### config.mk
export PLATFORM = asap7
export DESIGN_NAME = lockin_sequencer
export DESIGN_NICKNAME = d
export VERILOG_FILES = /design/src/rtl/clks_alot_p.sv /design/src/rtl/common_p.sv /design/src/rtl/lockin_sequencer_pkg.sv /design/src/rtl/lockin_sequencer.sv
export SDC_FILE = /design/constraint.sdc
export NUM_CORES = 1
export LEC_CHECK = 0
export BUFFER_PORTS_ARGS = -buffer_cell BUFx2_ASAP7_75t_R
export CORE_UTILIZATION = 42
export CORNER = WC
export CTS_CLUSTER_SIZE = 24
export DETAILED_ROUTE_END_ITERATION = 10
export PLACE_DENSITY = 0.65
export SLEW_MARGIN = 20
export SYNTH_ARGS = -nofsm -noshare
export SYNTH_HDL_FRONTEND = slang
export SYNTH_SLANG_ARGS = --single-unit
### constraint.sdc
# times in ps, capacitances in fF
create_clock -name sys_dom_i -period 705 [get_ports sys_dom_i]
set_clock_uncertainty 10 [all_clocks]
set_input_delay 141 -clock sys_dom_i [delete_from_list [all_inputs] [get_ports sys_dom_i]]
set_output_delay 141 -clock sys_dom_i [all_outputs]
set_load 5 [all_outputs]
### src/rtl/clks_alot_p.sv
// Shared enums for the clock-recovery lock-in path.
package clks_alot_p;

  typedef enum logic {
    PIN_CAME_LATE  = 1'b0,
    PIN_CAME_EARLY = 1'b1
  } drift_direction_e;

  typedef enum logic [2:0] {
    IDLE    = 3'd0,
    CLEAR   = 3'd1,
    ACQUIRE = 3'd2,
    LOCKED  = 3'd3,
    FAULT   = 3'd4
  } lockin_seq_state_e;

endpackage

### src/rtl/common_p.sv
// Clock-domain bundle shared across the clock-recovery blocks.
package common_p;

  typedef struct packed {
    logic clk;
    logic clk_en;
    logic sync_rst;
  } clk_dom_s;

endpackage

### src/rtl/lockin_sequencer_pkg.sv
// Local helpers for the lock-in sequencer.
package lockin_sequencer_pkg;

  // Width of a counter that must hold 0..limit; never narrower than one bit.
  function automatic int cnt_width(input int limit);
    return (limit < 1) ? 1 : $clog2(limit + 1);
  endfunction

endpackage

### src/rtl/lockin_sequencer.sv
// Control FSM for the lock-in datapath: enable/clear sequencing, drift latch,
// loss-of-lock detection, acquisition retries and sticky fault.
module lockin_sequencer
  import lockin_sequencer_pkg::*;
  import clks_alot_p::*;
#(
  parameter int VIOLATION_LIMIT    = 3,
  parameter int ACQ_TIMEOUT_EVENTS = 64,
  parameter int MAX_RETRIES        = 4,
  parameter int CLEAR_CYCLES       = 2,
  localparam int RW                = cnt_width(MAX_RETRIES)
) (
  input  common_p::clk_dom_s             sys_dom_i,
  input  logic                           async_rst_i,
  input  logic                           enable_i,
  input  logic                           restart_i,
  input  logic                           polarity_filtered_event_i,
  input  logic                           rate_violation_i,
  input  logic                           locked_in_i,
  input  logic                           drift_detected_i,
  input  clks_alot_p::drift_direction_e  drift_direction_i,
  output logic                           lockin_en_o,
  output logic                           clear_state_o,
  output clks_alot_p::drift_direction_e  active_drift_direction_o,
  output logic                           active_drift_valid_o,
  output clks_alot_p::lockin_seq_state_e state_o,
  output logic [RW-1:0]                  retry_count_o,
  output logic                           lock_lost_o,
  output logic                           fault_o
);

  localparam int EW = cnt_width(ACQ_TIMEOUT_EVENTS);
  localparam int VW = cnt_width(VIOLATION_LIMIT);
  localparam int CW = cnt_width(CLEAR_CYCLES);

  localparam logic [EW-1:0] EVT_LIMIT   = EW'(ACQ_TIMEOUT_EVENTS);
  localparam logic [VW-1:0] VIOL_LIMIT  = VW'(VIOLATION_LIMIT);
  localparam logic [CW-1:0] CLEAR_LAST  = CW'(CLEAR_CYCLES - 1);
  localparam logic [RW-1:0] RETRY_LIMIT = RW'(MAX_RETRIES);

  logic clk;
  logic clk_en;
  logic unused_sync_rst;

  assign clk             = sys_dom_i.clk;
  assign clk_en          = sys_dom_i.clk_en;
  assign unused_sync_rst = sys_dom_i.sync_rst;

  lockin_seq_state_e state_reg, state_next;

  logic [EW-1:0]    evt_cnt_reg;
  logic [VW-1:0]    viol_cnt_reg;
  logic [CW-1:0]    clear_cnt_reg;
  logic [RW-1:0]    retry_reg;
  logic             lost_reg;
  drift_direction_e drift_dir_reg;
  logic             drift_valid_reg;

  logic [EW-1:0] evt_cnt_inc;
  logic [VW-1:0] viol_cnt_inc;
  logic          timeout;
  logic          lock_loss;
  logic          clear_done;
  logic          enter_clear;
  logic          lock_lost_take;

  // Saturating increments and per-state trigger conditions.
  always_comb begin
    evt_cnt_inc  = (evt_cnt_reg == EVT_LIMIT) ? evt_cnt_reg : evt_cnt_reg + EW'(1);
    viol_cnt_inc = (viol_cnt_reg == VIOL_LIMIT) ? viol_cnt_reg : viol_cnt_reg + VW'(1);
    timeout      = (state_reg == ACQUIRE) && polarity_filtered_event_i && (evt_cnt_inc == EVT_LIMIT);
    lock_loss    = (state_reg == LOCKED) && polarity_filtered_event_i && rate_violation_i
                   && (viol_cnt_inc == VIOL_LIMIT);
    clear_done   = (clear_cnt_reg == CLEAR_LAST);
  end

  always_ff @(posedge clk or posedge async_rst_i) begin
    if (async_rst_i) begin
      state_reg <= IDLE;
    end else if (clk_en) begin
      state_reg <= state_next;
    end
  end

  always_comb begin
    state_next = state_reg;
    if (restart_i) begin
      state_next = CLEAR;
    end else if (!enable_i && (state_reg != FAULT)) begin
      state_next = IDLE;
    end else begin
      case (state_reg)
        IDLE:    state_next = CLEAR;
        CLEAR:   if (clear_done) state_next = ACQUIRE;
        ACQUIRE: begin
          // A lock reported on the timeout cycle takes precedence over the retry.
          if (locked_in_i) state_next = LOCKED;
          else if (timeout) state_next = (retry_reg == RETRY_LIMIT) ? FAULT : CLEAR;
        end
        LOCKED:  if (lock_loss) state_next = CLEAR;
        FAULT:   state_next = FAULT;
        default: state_next = IDLE;
      endcase
    end
  end

  always_comb begin
    lockin_en_o   = (state_reg == ACQUIRE) || (state_reg == LOCKED);
    clear_state_o = (state_reg == CLEAR);
    fault_o       = (state_reg == FAULT);
  end

  // A restart while already clearing re-arms the clear window too.
  assign enter_clear    = (state_next == CLEAR) && ((state_reg != CLEAR) || restart_i);
  assign lock_lost_take = lock_loss && enable_i && !restart_i;

  always_ff @(posedge clk or posedge async_rst_i) begin
    if (async_rst_i) begin
      evt_cnt_reg     <= '0;
      viol_cnt_reg    <= '0;
      clear_cnt_reg   <= '0;
      retry_reg       <= '0;
      lost_reg        <= 1'b0;
      drift_dir_reg   <= PIN_CAME_LATE;
      drift_valid_reg <= 1'b0;
    end else begin
      // Pulse lasts one clk cycle even if the next cycle is not enabled.
      lost_reg <= clk_en && lock_lost_take;
      if (clk_en) begin
        if (enter_clear) begin
          evt_cnt_reg     <= '0;
          viol_cnt_reg    <= '0;
          clear_cnt_reg   <= '0;
          drift_valid_reg <= 1'b0;
        end else begin
          if ((state_reg == CLEAR) && !clear_done) begin
            clear_cnt_reg <= clear_cnt_reg + CW'(1);
          end
          if ((state_reg == ACQUIRE) && polarity_filtered_event_i) begin
            evt_cnt_reg <= evt_cnt_inc;
          end
          if ((state_reg == LOCKED) && polarity_filtered_event_i) begin
            viol_cnt_reg <= rate_violation_i ? viol_cnt_inc : '0;
          end
          if (((state_reg == ACQUIRE) || (state_reg == LOCKED)) && !drift_valid_reg
              && drift_detected_i) begin
            drift_dir_reg   <= drift_direction_i;
            drift_valid_reg <= 1'b1;
          end
        end

        if (restart_i) begin
          retry_reg <= '0;
        end else if ((state_reg == ACQUIRE) && (state_next == LOCKED)) begin
          retry_reg <= '0;
        end else if (timeout && (state_next == CLEAR)) begin
          retry_reg <= retry_reg + RW'(1);
        end
      end
    end
  end

  assign state_o                  = state_reg;
  assign retry_count_o            = retry_reg;
  assign lock_lost_o              = lost_reg;
  assign active_drift_direction_o = drift_dir_reg;
  assign active_drift_valid_o     = drift_valid_reg;

endmodule

==> results.cfg, run 1 <==
[logic_synthesis]
synthAdderAreaFrac = 0
synth-xor-area-share = 0.007639
syn_area_um2 = 21.00
yosysUniqueCellTypes = 38
synth_comb_area_leader = compound AO/OA/AOI/OAI gates
async_reset_ff_frac = 1.000
synth_compound_area_frac = 0.2708
yosys.area_share.simple = 0.2639
synth_seq_cells = 20
netlist_instances = 160
ys_seq_area_frac = 0.3611
ys.flop_type = DFFASRHQNx1
ys_warn_count = 1
syn_avg_cell_area_um2 = 0.1312

[die]
die_width_um = 9.070
die_y_um = 9.070
io_pins = 23
die_area_um2 = 82.26
start_util = 0.4431
core_area_um2 = 47.39
rows = 25

[detailed_routing]
dr.pass1.iters = 3
wl_per_cell_um = 1.666
wl_m3_um = 220
routed_wirelength_um = 498
first_iter_violations = 47
topRoutingLayerUsed = M6
routed-via-count = 1957
viasPerCell = 6.545
wl_m4_um = 78
ant_nets = 0
drc = 0
m2_length_um = 151

[min_path]
hp-class = clk2reg

[layout]
area_growth_pct = 34.65
largest_reg_flops = 7
final_util = 0.5966
fin_area_um2 = 28.27
num-nets-final = 251
fillers = 281
num_antenna_cells = 0
drive_above_1_share = 0.4578

[clocking]
clk_latency_ps = 70
cts_tree = done
cts-hold-fix-buffers = 0
post-cts-setup-buffers = 0
clk_pin_slew_ps = 58
cts_resized = 0

[outcome]
violations = negative hold slack
status = complete, but fails checks

[setup_path]
worstPathMaxFanout = 4
endpoint_kind = register
worst-setup-path-type = clk2reg
startpoint_type = clock port
crit_arrival_ps = 698
worstPathRequired_ps = 737

[placement]
place_congestion = 0.5445
io_buffer_count = 20
hpwl_um = 322.3
pre_cts_ws_ps = 154.7
place_area_um2 = 24.09

[power_and_ir_drop]
power.density_nw_per_um2 = 5119
p_leak_nw = 332.4
ir_drop_mv = 1.617

[job]
drv_cap = 0

[grt]
grt_pass1_vias = 2505
grt_usage = 0.09042
grt_first_pass_wirelength_um = 824
grt_max_degree = 21
overflow = 0

[timing]
timing.hold.ws_ps = -13.61
layout_setup_ws_ps = 39.34
setup_viol = 0
hold_violations = 1
grt_setup_unrepaired = no
slew_headroom = 0.5504
worst_pin_slew_ps = 143.9
final-max-slew-violation-count = 0
setup-tns-final_ps = 0
synth_stat cells, types with 3 or more instances:
library cell / instances / share of area
OA21x2: 11 / 0.053
OAI21x1: 5 / 0.028
INVx1: 20 / 0.042
AND3x1: 8 / 0.033
AO21x1: 15 / 0.063
NAND2x1: 8 / 0.033
AND2x2: 6 / 0.025
AOI21x1: 3 / 0.017
OA211x2: 5 / 0.028
BUFx6f: 3 / 0.021
OR3x1: 8 / 0.033
INVx2: 3 / 0.0083
AND4x1: 9 / 0.044
AND4x2: 4 / 0.022
DFFASRHQNx1: 20 / 0.36
NOR2x1: 3 / 0.013
cell families (layout without fill, tap and decap cells):
logic type             Yosys count  in the layout
AND/OR/NAND/NOR                 56             56
XOR/XNOR                         1              1
AO/OA/AOI/OAI                   50             50
flip-flops                      20             20
buffers and inverters           32            102
other                            1             20
per-stage QoR:
stage | total power, mW | hold WS [ps] | instances
finish | 0.1447 | -13.61 | 299
global route | 0.1523 | -12.64 | 299
CTS | 0.1449 | -14.61 | 299
detailed placement | 0.08321 | -17.95 | 243
global placement | 0.08284 | -17.95 | 243
floorplan | 0.08771 | 48.86 | 179
placed cells by master, fill, tap and decap left out, types with 5 or more instances in the layout:
cell type / n
AND4x1: 9
INVx1: 26
AND3x1: 8
NAND2x1: 8
OAI21x1: 5
OA21x2: 11
INVx2: 5
OA211x2: 5
AO21x1: 15
TIEHIx1: 20
DFFASRHQNx1: 20
BUFx2: 62
OR3x1: 8
AND2x2: 6
routing by layer:
metal  GRT usage  vias up
M7             0        -
M2        0.1245      973
M5        0.1272        4
M4        0.1122       79
M1             -      723
M3        0.1089      178
M6             0        0
path summary, 6_finish.rpt:
check / start / to / slack, ps / cells after the start
worst max-delay path: sys_dom_i[1] / evt_cnt_reg[1] / 39 / 11
worst min-delay path: sys_dom_i[1] / viol_cnt_reg[0] / -14 / 4
worst max register to register: evt_cnt_reg[4] / retry_count_o[2] / 114 / 9
worst min register to register: viol_cnt_reg[0] / viol_cnt_reg[0] / 92 / 1
max in group asynchronous: async_rst_i / retry_count_o[0] / 560 / 2
min in group asynchronous: async_rst_i / active_drift_direction_o / 82 / 2
critical path: stages:
cell      delay [ps]
BUFx2             26
BUFx2             31
BUFx4             44
AND2x2            33
BUFx2             30
BUFx2             35
AOI221x1          23
BUFx2             35
BUFx2             32
AO21x1            25
AO21x1            30
layout make-up:
class                           count  area (um2)  area share
Tap cell                           50       1.458     0.05157
Clock inverter                      9      0.4082     0.01444
Multi-Input combinational cell    107       11.39      0.4028
Timing Repair Buffer               20       1.458     0.05157
Inverter                           25       1.283     0.04538
Sequential cell                    20       7.582      0.2682
Tie cell                           20      0.8748     0.03094
Clock buffer                       48       3.820      0.1351
where the power goes:
part | switching (mW) | total, mW | internal [mW]
clock | 0.0357 | 0.0820 | 0.0461
combinational | 0.0213 | 0.0335 | 0.0120
sequential | 0.00524 | 0.0292 | 0.0239
total | 0.0623 | 0.145 | 0.0821
Power figures use the tool's default switching activity.
==> run 2, diff against run 1 <==
--- a/config.mk
+++ b/config.mk
@@ -5,6 +5,7 @@
 export SDC_FILE = /design/constraint.sdc
 export NUM_CORES = 1
 export LEC_CHECK = 0
+export ABC_AREA = 1
 export BUFFER_PORTS_ARGS = -buffer_cell BUFx2_ASAP7_75t_R
 export CORE_UTILIZATION = 42
 export CORNER = WC
==> results.cfg, run 2 <==
[power_and_ir_drop]
clockPowerShare = 0.506
power.density_nw_per_um2 = 6692
p_leak_nw = 362.3
pwr-share-seq = 0.185
power_mw = 0.2182
p_int_mw = 0.1121
ir_drop_mv = 1.733
sw_frac_of_total = 0.4846
switchingPower_mw = 0.1057
p_comb_frac = 0.310

[setup_path]
worst-setup-path-type = clk2reg
crit_arrival_ps = 716
reg2reg_from = state_o[2]
endpoint_kind = register
worstPathMaxFanout = 4
reg2reg_slack_ps = 36
startpoint_type = clock port
reg2regPathDepth = 14
critPathLaunch = sys_dom_i[1]
worstPathRequired_ps = 738
crit_end = clear_cnt_reg[1]
reg2reg_to = clear_cnt_reg[1]

[timing]
slew_headroom = 0.4020
setup-tns-final_ps = 0
worst_pin_slew_ps = 191.4
setup_viol = 0
hold_violations = 0
final-max-slew-violation-count = 0
grt_setup_unrepaired = no
layout_setup_ws_ps = 22.32

[die]
die_y_um = 9.659
start_util = 0.4281
rows = 28
core_area_um2 = 57.56
io_pins = 23
die_width_um = 9.659
die_area_um2 = 93.30

[layout]
fin_area_um2 = 32.60
final_common_cell = BUFx2
seqCellArea_um2 = 7.582
largest_reg_flops = 7
num_antenna_cells = 0
drive_above_1_share = 0.3567
area_growth_pct = 32.31
multiInputGateArea_um2 = 14.65
num-nets-final = 302
fillers = 353
final_cell_mix = BUFx2 (66), INVx1 (42), NAND2x1 (34)

[logic_synthesis]
yosys.area.top_type_share = 0.3077
synthTopCellsByCount = NAND2x1 (34), INVx1 (32), NOR2x1 (23)
ys_seq_area_frac = 0.3077
ys.flop_type = DFFASRHQNx1
yosys.area.top_type = DFFASRHQNx1
ys_warn_count = 1
synth_area_leaders = DFFASRHQNx1 (31%), NAND2x1 (12%), NOR2x1 (8.2%), OAI21x1 (8.0%), AND2x2 (5.7%)
synth.most_common_cell = NAND2x1
syn_avg_cell_area_um2 = 0.1208
synth_seq_cells = 20
syn_area_um2 = 24.64
async_reset_ff_frac = 1.000
yosysUniqueCellTypes = 30
netlist_instances = 204

[placement]
hpwl_um = 336.7
place_area_um2 = 27.91
io_buffer_count = 20
place_congestion = 0.5390
pre_cts_ws_ps = 90.87

[detailed_routing]
ant_nets = 0
routed_wirelength_um = 514
m2_length_um = 160
viasPerCell = 5.902
dr.pass1.iters = 3
wl_per_cell_um = 1.444
first_iter_violations = 39
wl_m3_um = 223
wl_m4_um = 76
routed-via-count = 2101
drc = 0

[grt]
grt_first_pass_wirelength_um = 851
grt_max_degree = 21
grt_usage = 0.08476
overflow = 0
grt_pass1_vias = 2511

[clocking]
post-cts-setup-buffers = 0
cts_resized = 0
cts-hold-fix-buffers = 0
clk_latency_ps = 69
clk_pin_slew_ps = 54
cts_tree = done

[min_path]
hp-class = clk2reg

[job]
drv_cap = 0

[outcome]
status = finished clean
## run 2: how the worst min path moves through the flow
stage,start,to,slack [ps],depth (start not counted)
CTS,sys_dom_i[1],state_o[1],13,5
finish,sys_dom_i[1],state_o[1],16,5
floorplan,sys_dom_i[1],evt_cnt_reg[3],26,3
global placement,sys_dom_i[1],retry_count_o[1],8,3
detailed placement,sys_dom_i[1],retry_count_o[1],8,3
global route,sys_dom_i[1],state_o[1],16,5
## run 2: cells by family (layout without fill, tap and decap cells)
kind of cell              after synthesis  in the layout  synth area share
buffers and inverters                  43            120           0.09586
xor gates and xnor gates                5              5           0.03254
AOI/OAI and AO/OA                      43             43            0.2024
and+or+nand+nor                        92             92            0.3598
DFF                                    20             20            0.3077
other                                   1             20          0.001775
## run 2: worst max-delay path: stages
cell and delay (ps):
BUFx2 26, BUFx2 31, BUFx4 43, OA211x2 57, BUFx2 32, BUFx2 30, AND2x2 29, AO21x2 38
BUFx2 31, BUFx2 30, NOR2x1 15
## run 2: through the flow
stage            util  hold WS, ps  std cells
4_1_cts        0.5664        12.94        356
6_report       0.5664        15.76        356
2_1_floorplan       -        26.47        223
3_5_place_dp   0.4848        7.988        292
5_1_grt        0.5664        16.18        356
3_3_place_gp   0.4848        7.983        292
## run 2: area by class of cell
| type | count | area share |
|---|---|---|
| clock buffer | 53 | 0.1284 |
| clock inverter | 12 | 0.01699 |
| inverter | 34 | 0.04875 |
| multi-input combinational | 140 | 0.4495 |
| sequential | 20 | 0.2326 |
| tap | 56 | 0.05009 |
| tie | 20 | 0.02683 |
| timing repair buffer | 21 | 0.04696 |
## run 2: layer usage
metal,vias up,track usage,share of wire
M5,0,0.1282,0.10
M3,176,0.09881,0.43
M7,-,0,0
M6,0,0,0
M1,797,-,-
M4,94,0.1075,0.15
M2,1034,0.1108,0.31
## run 2: power by group through the flow
stage               clock network (mW)  registers [mW]  logic (mW)
CTS                              0.110          0.0403      0.0677
floorplan                       0.0415          0.0384      0.0612
detailed placement              0.0334          0.0409      0.0667
global placement                0.0334          0.0407      0.0668
finish                           0.110          0.0403      0.0675
global route                     0.118          0.0411      0.0707
==> run 3, diff against run 2 <==
--- a/config.mk
+++ b/config.mk
@@ -12,6 +12,7 @@
 export CTS_CLUSTER_SIZE = 24
 export DETAILED_ROUTE_END_ITERATION = 10
 export PLACE_DENSITY = 0.65
+export SETUP_SLACK_MARGIN = 50.0
 export SLEW_MARGIN = 20
 export SYNTH_ARGS = -nofsm -noshare
 export SYNTH_HDL_FRONTEND = slang
==> results.cfg, run 3 (synthesized netlist as in run 2, its figures left out) <==
[setup_path]
reg2reg_slack_ps = 75
reg2regPathDepth = 14
crit_chain = BUFx2 > BUFx3 > BUFx6f > OA211x2 > BUFx3 > BUFx6f > AND2x2 > AO21x2 > BUFx3 > BUFx2 > NOR2x1
cpMostUsedCell = BUFx3
crit_end = clear_cnt_reg[0]
crit_arrival_ps = 685
worstPathRequired_ps = 739
worst-setup-path-type = clk2reg
worstPathMaxFanout = 4
endpoint_kind = register
startpoint_type = clock port
critPathSlowestCell = OA211x2
reg2reg_from = state_o[2]
slowest_delay_ps = 55
critPathLaunch = sys_dom_i[1]
reg2reg_to = clear_cnt_reg[0]

[placement]
place_congestion = 0.5390
pre_cts_ws_ps = 90.87
io_buffer_count = 20
hpwl_um = 336.7

[outcome]
status = complete, but fails checks
violations = negative hold slack

[grt]
grt_max_degree = 21
grt_first_pass_wirelength_um = 856
grt_pass1_vias = 2509
grt_usage = 0.08516
overflow = 0

[detailed_routing]
routed-via-count = 2137
wl_m3_um = 224
first_iter_violations = 38
wl_m4_um = 77
wl_per_cell_um = 1.445
dr.pass1.iters = 3
ant_nets = 0
viasPerCell = 5.986
routed_wirelength_um = 516
drc = 0
m2_length_um = 161

[job]
drv_cap = 0

[die]
die_width_um = 9.659
die_y_um = 9.659
core_area_um2 = 57.56
rows = 28
io_pins = 23
start_util = 0.4281
die_area_um2 = 93.30

[clocking]
clk_pin_slew_ps = 54
clk_latency_ps = 69
cts_tree = done
cts-hold-fix-buffers = 0

[timing]
setup-tns-final_ps = 0
grt_setup_unrepaired = no
timing.hold.ws_ps = -0.01691
final-max-slew-violation-count = 0
worst_pin_slew_ps = 139.4
hold_violations = 1
layout_setup_ws_ps = 53.74
setup_viol = 0
slew_headroom = 0.5645

[layout]
largest_reg_flops = 7
final_common_cell = BUFx2
final_cell_mix = BUFx2 (62), INVx1 (42), NAND2x1 (34)
num_antenna_cells = 0
area_growth_pct = 34.08
drive_above_1_share = 0.3621
num-nets-final = 303

[power_and_ir_drop]
power.density_nw_per_um2 = 6869
p_leak_nw = 372.9
pwr-share-seq = 0.177
sw_frac_of_total = 0.4748
ir_drop_mv = 1.883
p_int_mw = 0.1188
p_comb_frac = 0.302
clockPowerShare = 0.521
switchingPower_mw = 0.1077

[min_path]
hp-class = clk2reg
==> run 3: cell count changes in the layout (fill, tap and decap cells not counted) <==
cell	delta
BUFx2	-4
BUFx3	+3
BUFx6f	+3
BUFx4	-1
NAND3x1	-1
NAND3x2	+1
==> run 3: metrics by stage <==
stage          total power, mW  utilization  cell area (um2)  cells  hold WS [ps]
2_1_floorplan           0.1412            -            25.47    223         26.47
3_3_place_gp            0.1410       0.4848            27.91    292         7.983
3_5_place_dp            0.1411       0.4848            27.91    292         7.988
4_1_cts                 0.2224       0.5709            32.86    357        -1.726
5_1_grt                 0.2383       0.5740            33.04    357        -1.700
6_report                0.2270       0.5740            33.04    357      -0.01691
==> run 3: what timing repair did <==
| item | in CTS | in global routing |
|---|---|---|
| gates resized for setup | 5 | 5 |
| setup endpoints to repair | 7 | 3 |
| setup buffers | 1 | 0 |
| hold endpoints to repair | 0 | 0 |
==> run 3: critical path, delay by kind of cell <==
kind                   cells  cell delay [ps]
and+or+nand+nor            2               41
AOI/OAI and AO/OA          2               92
buffers and inverters      7              198
==> run 3: power groups by stage <==
stage,Combinational (mW),Clock [mW],Sequential [mW]
after detailed placement,0.0667,0.0334,0.0409
after global routing,0.0716,0.126,0.0411
after global placement,0.0668,0.0334,0.0407
after CTS,0.0685,0.114,0.0403
final,0.0685,0.118,0.0403
after floorplan,0.0612,0.0415,0.0384
==> run 3: how the worst min path moves through the flow <==
| stage | slack (ps) | to | startpoint | cells after the start |
|---|---|---|---|---|
| after floorplan | 26 | evt_cnt_reg[3] | sys_dom_i[1] | 3 |
| final | -0.02 | state_o[1] | sys_dom_i[1] | 5 |
| after global placement | 8 | retry_count_o[1] | sys_dom_i[1] | 3 |
| after global routing | -2 | state_o[1] | sys_dom_i[1] | 5 |
| after CTS | -2 | state_o[1] | sys_dom_i[1] | 5 |
| after detailed placement | 8 | retry_count_o[1] | sys_dom_i[1] | 3 |
==> run 3: cell type report <==
| cell class | instances | area [um2] |
|---|---|---|
| tie cells | 20 | 0.8748 |
| fillers | 349 | 24.52 |
| clock inverters | 12 | 0.5540 |
| inverters | 34 | 1.589 |
| repair buffers | 21 | 1.531 |
| multi-input cells | 140 | 14.78 |
| flip-flops and latches | 20 | 7.582 |
| well taps | 56 | 1.633 |
| clock buffers | 54 | 4.491 |
==> run 3: layer usage <==
metal	vias to the layer above	track usage	share of wire
M7	-	0	0
M1	798	-	-
M5	0	0.1282	0.10
M3	182	0.09881	0.43
M6	0	0	0
M4	94	0.1079	0.15
M2	1063	0.1124	0.31
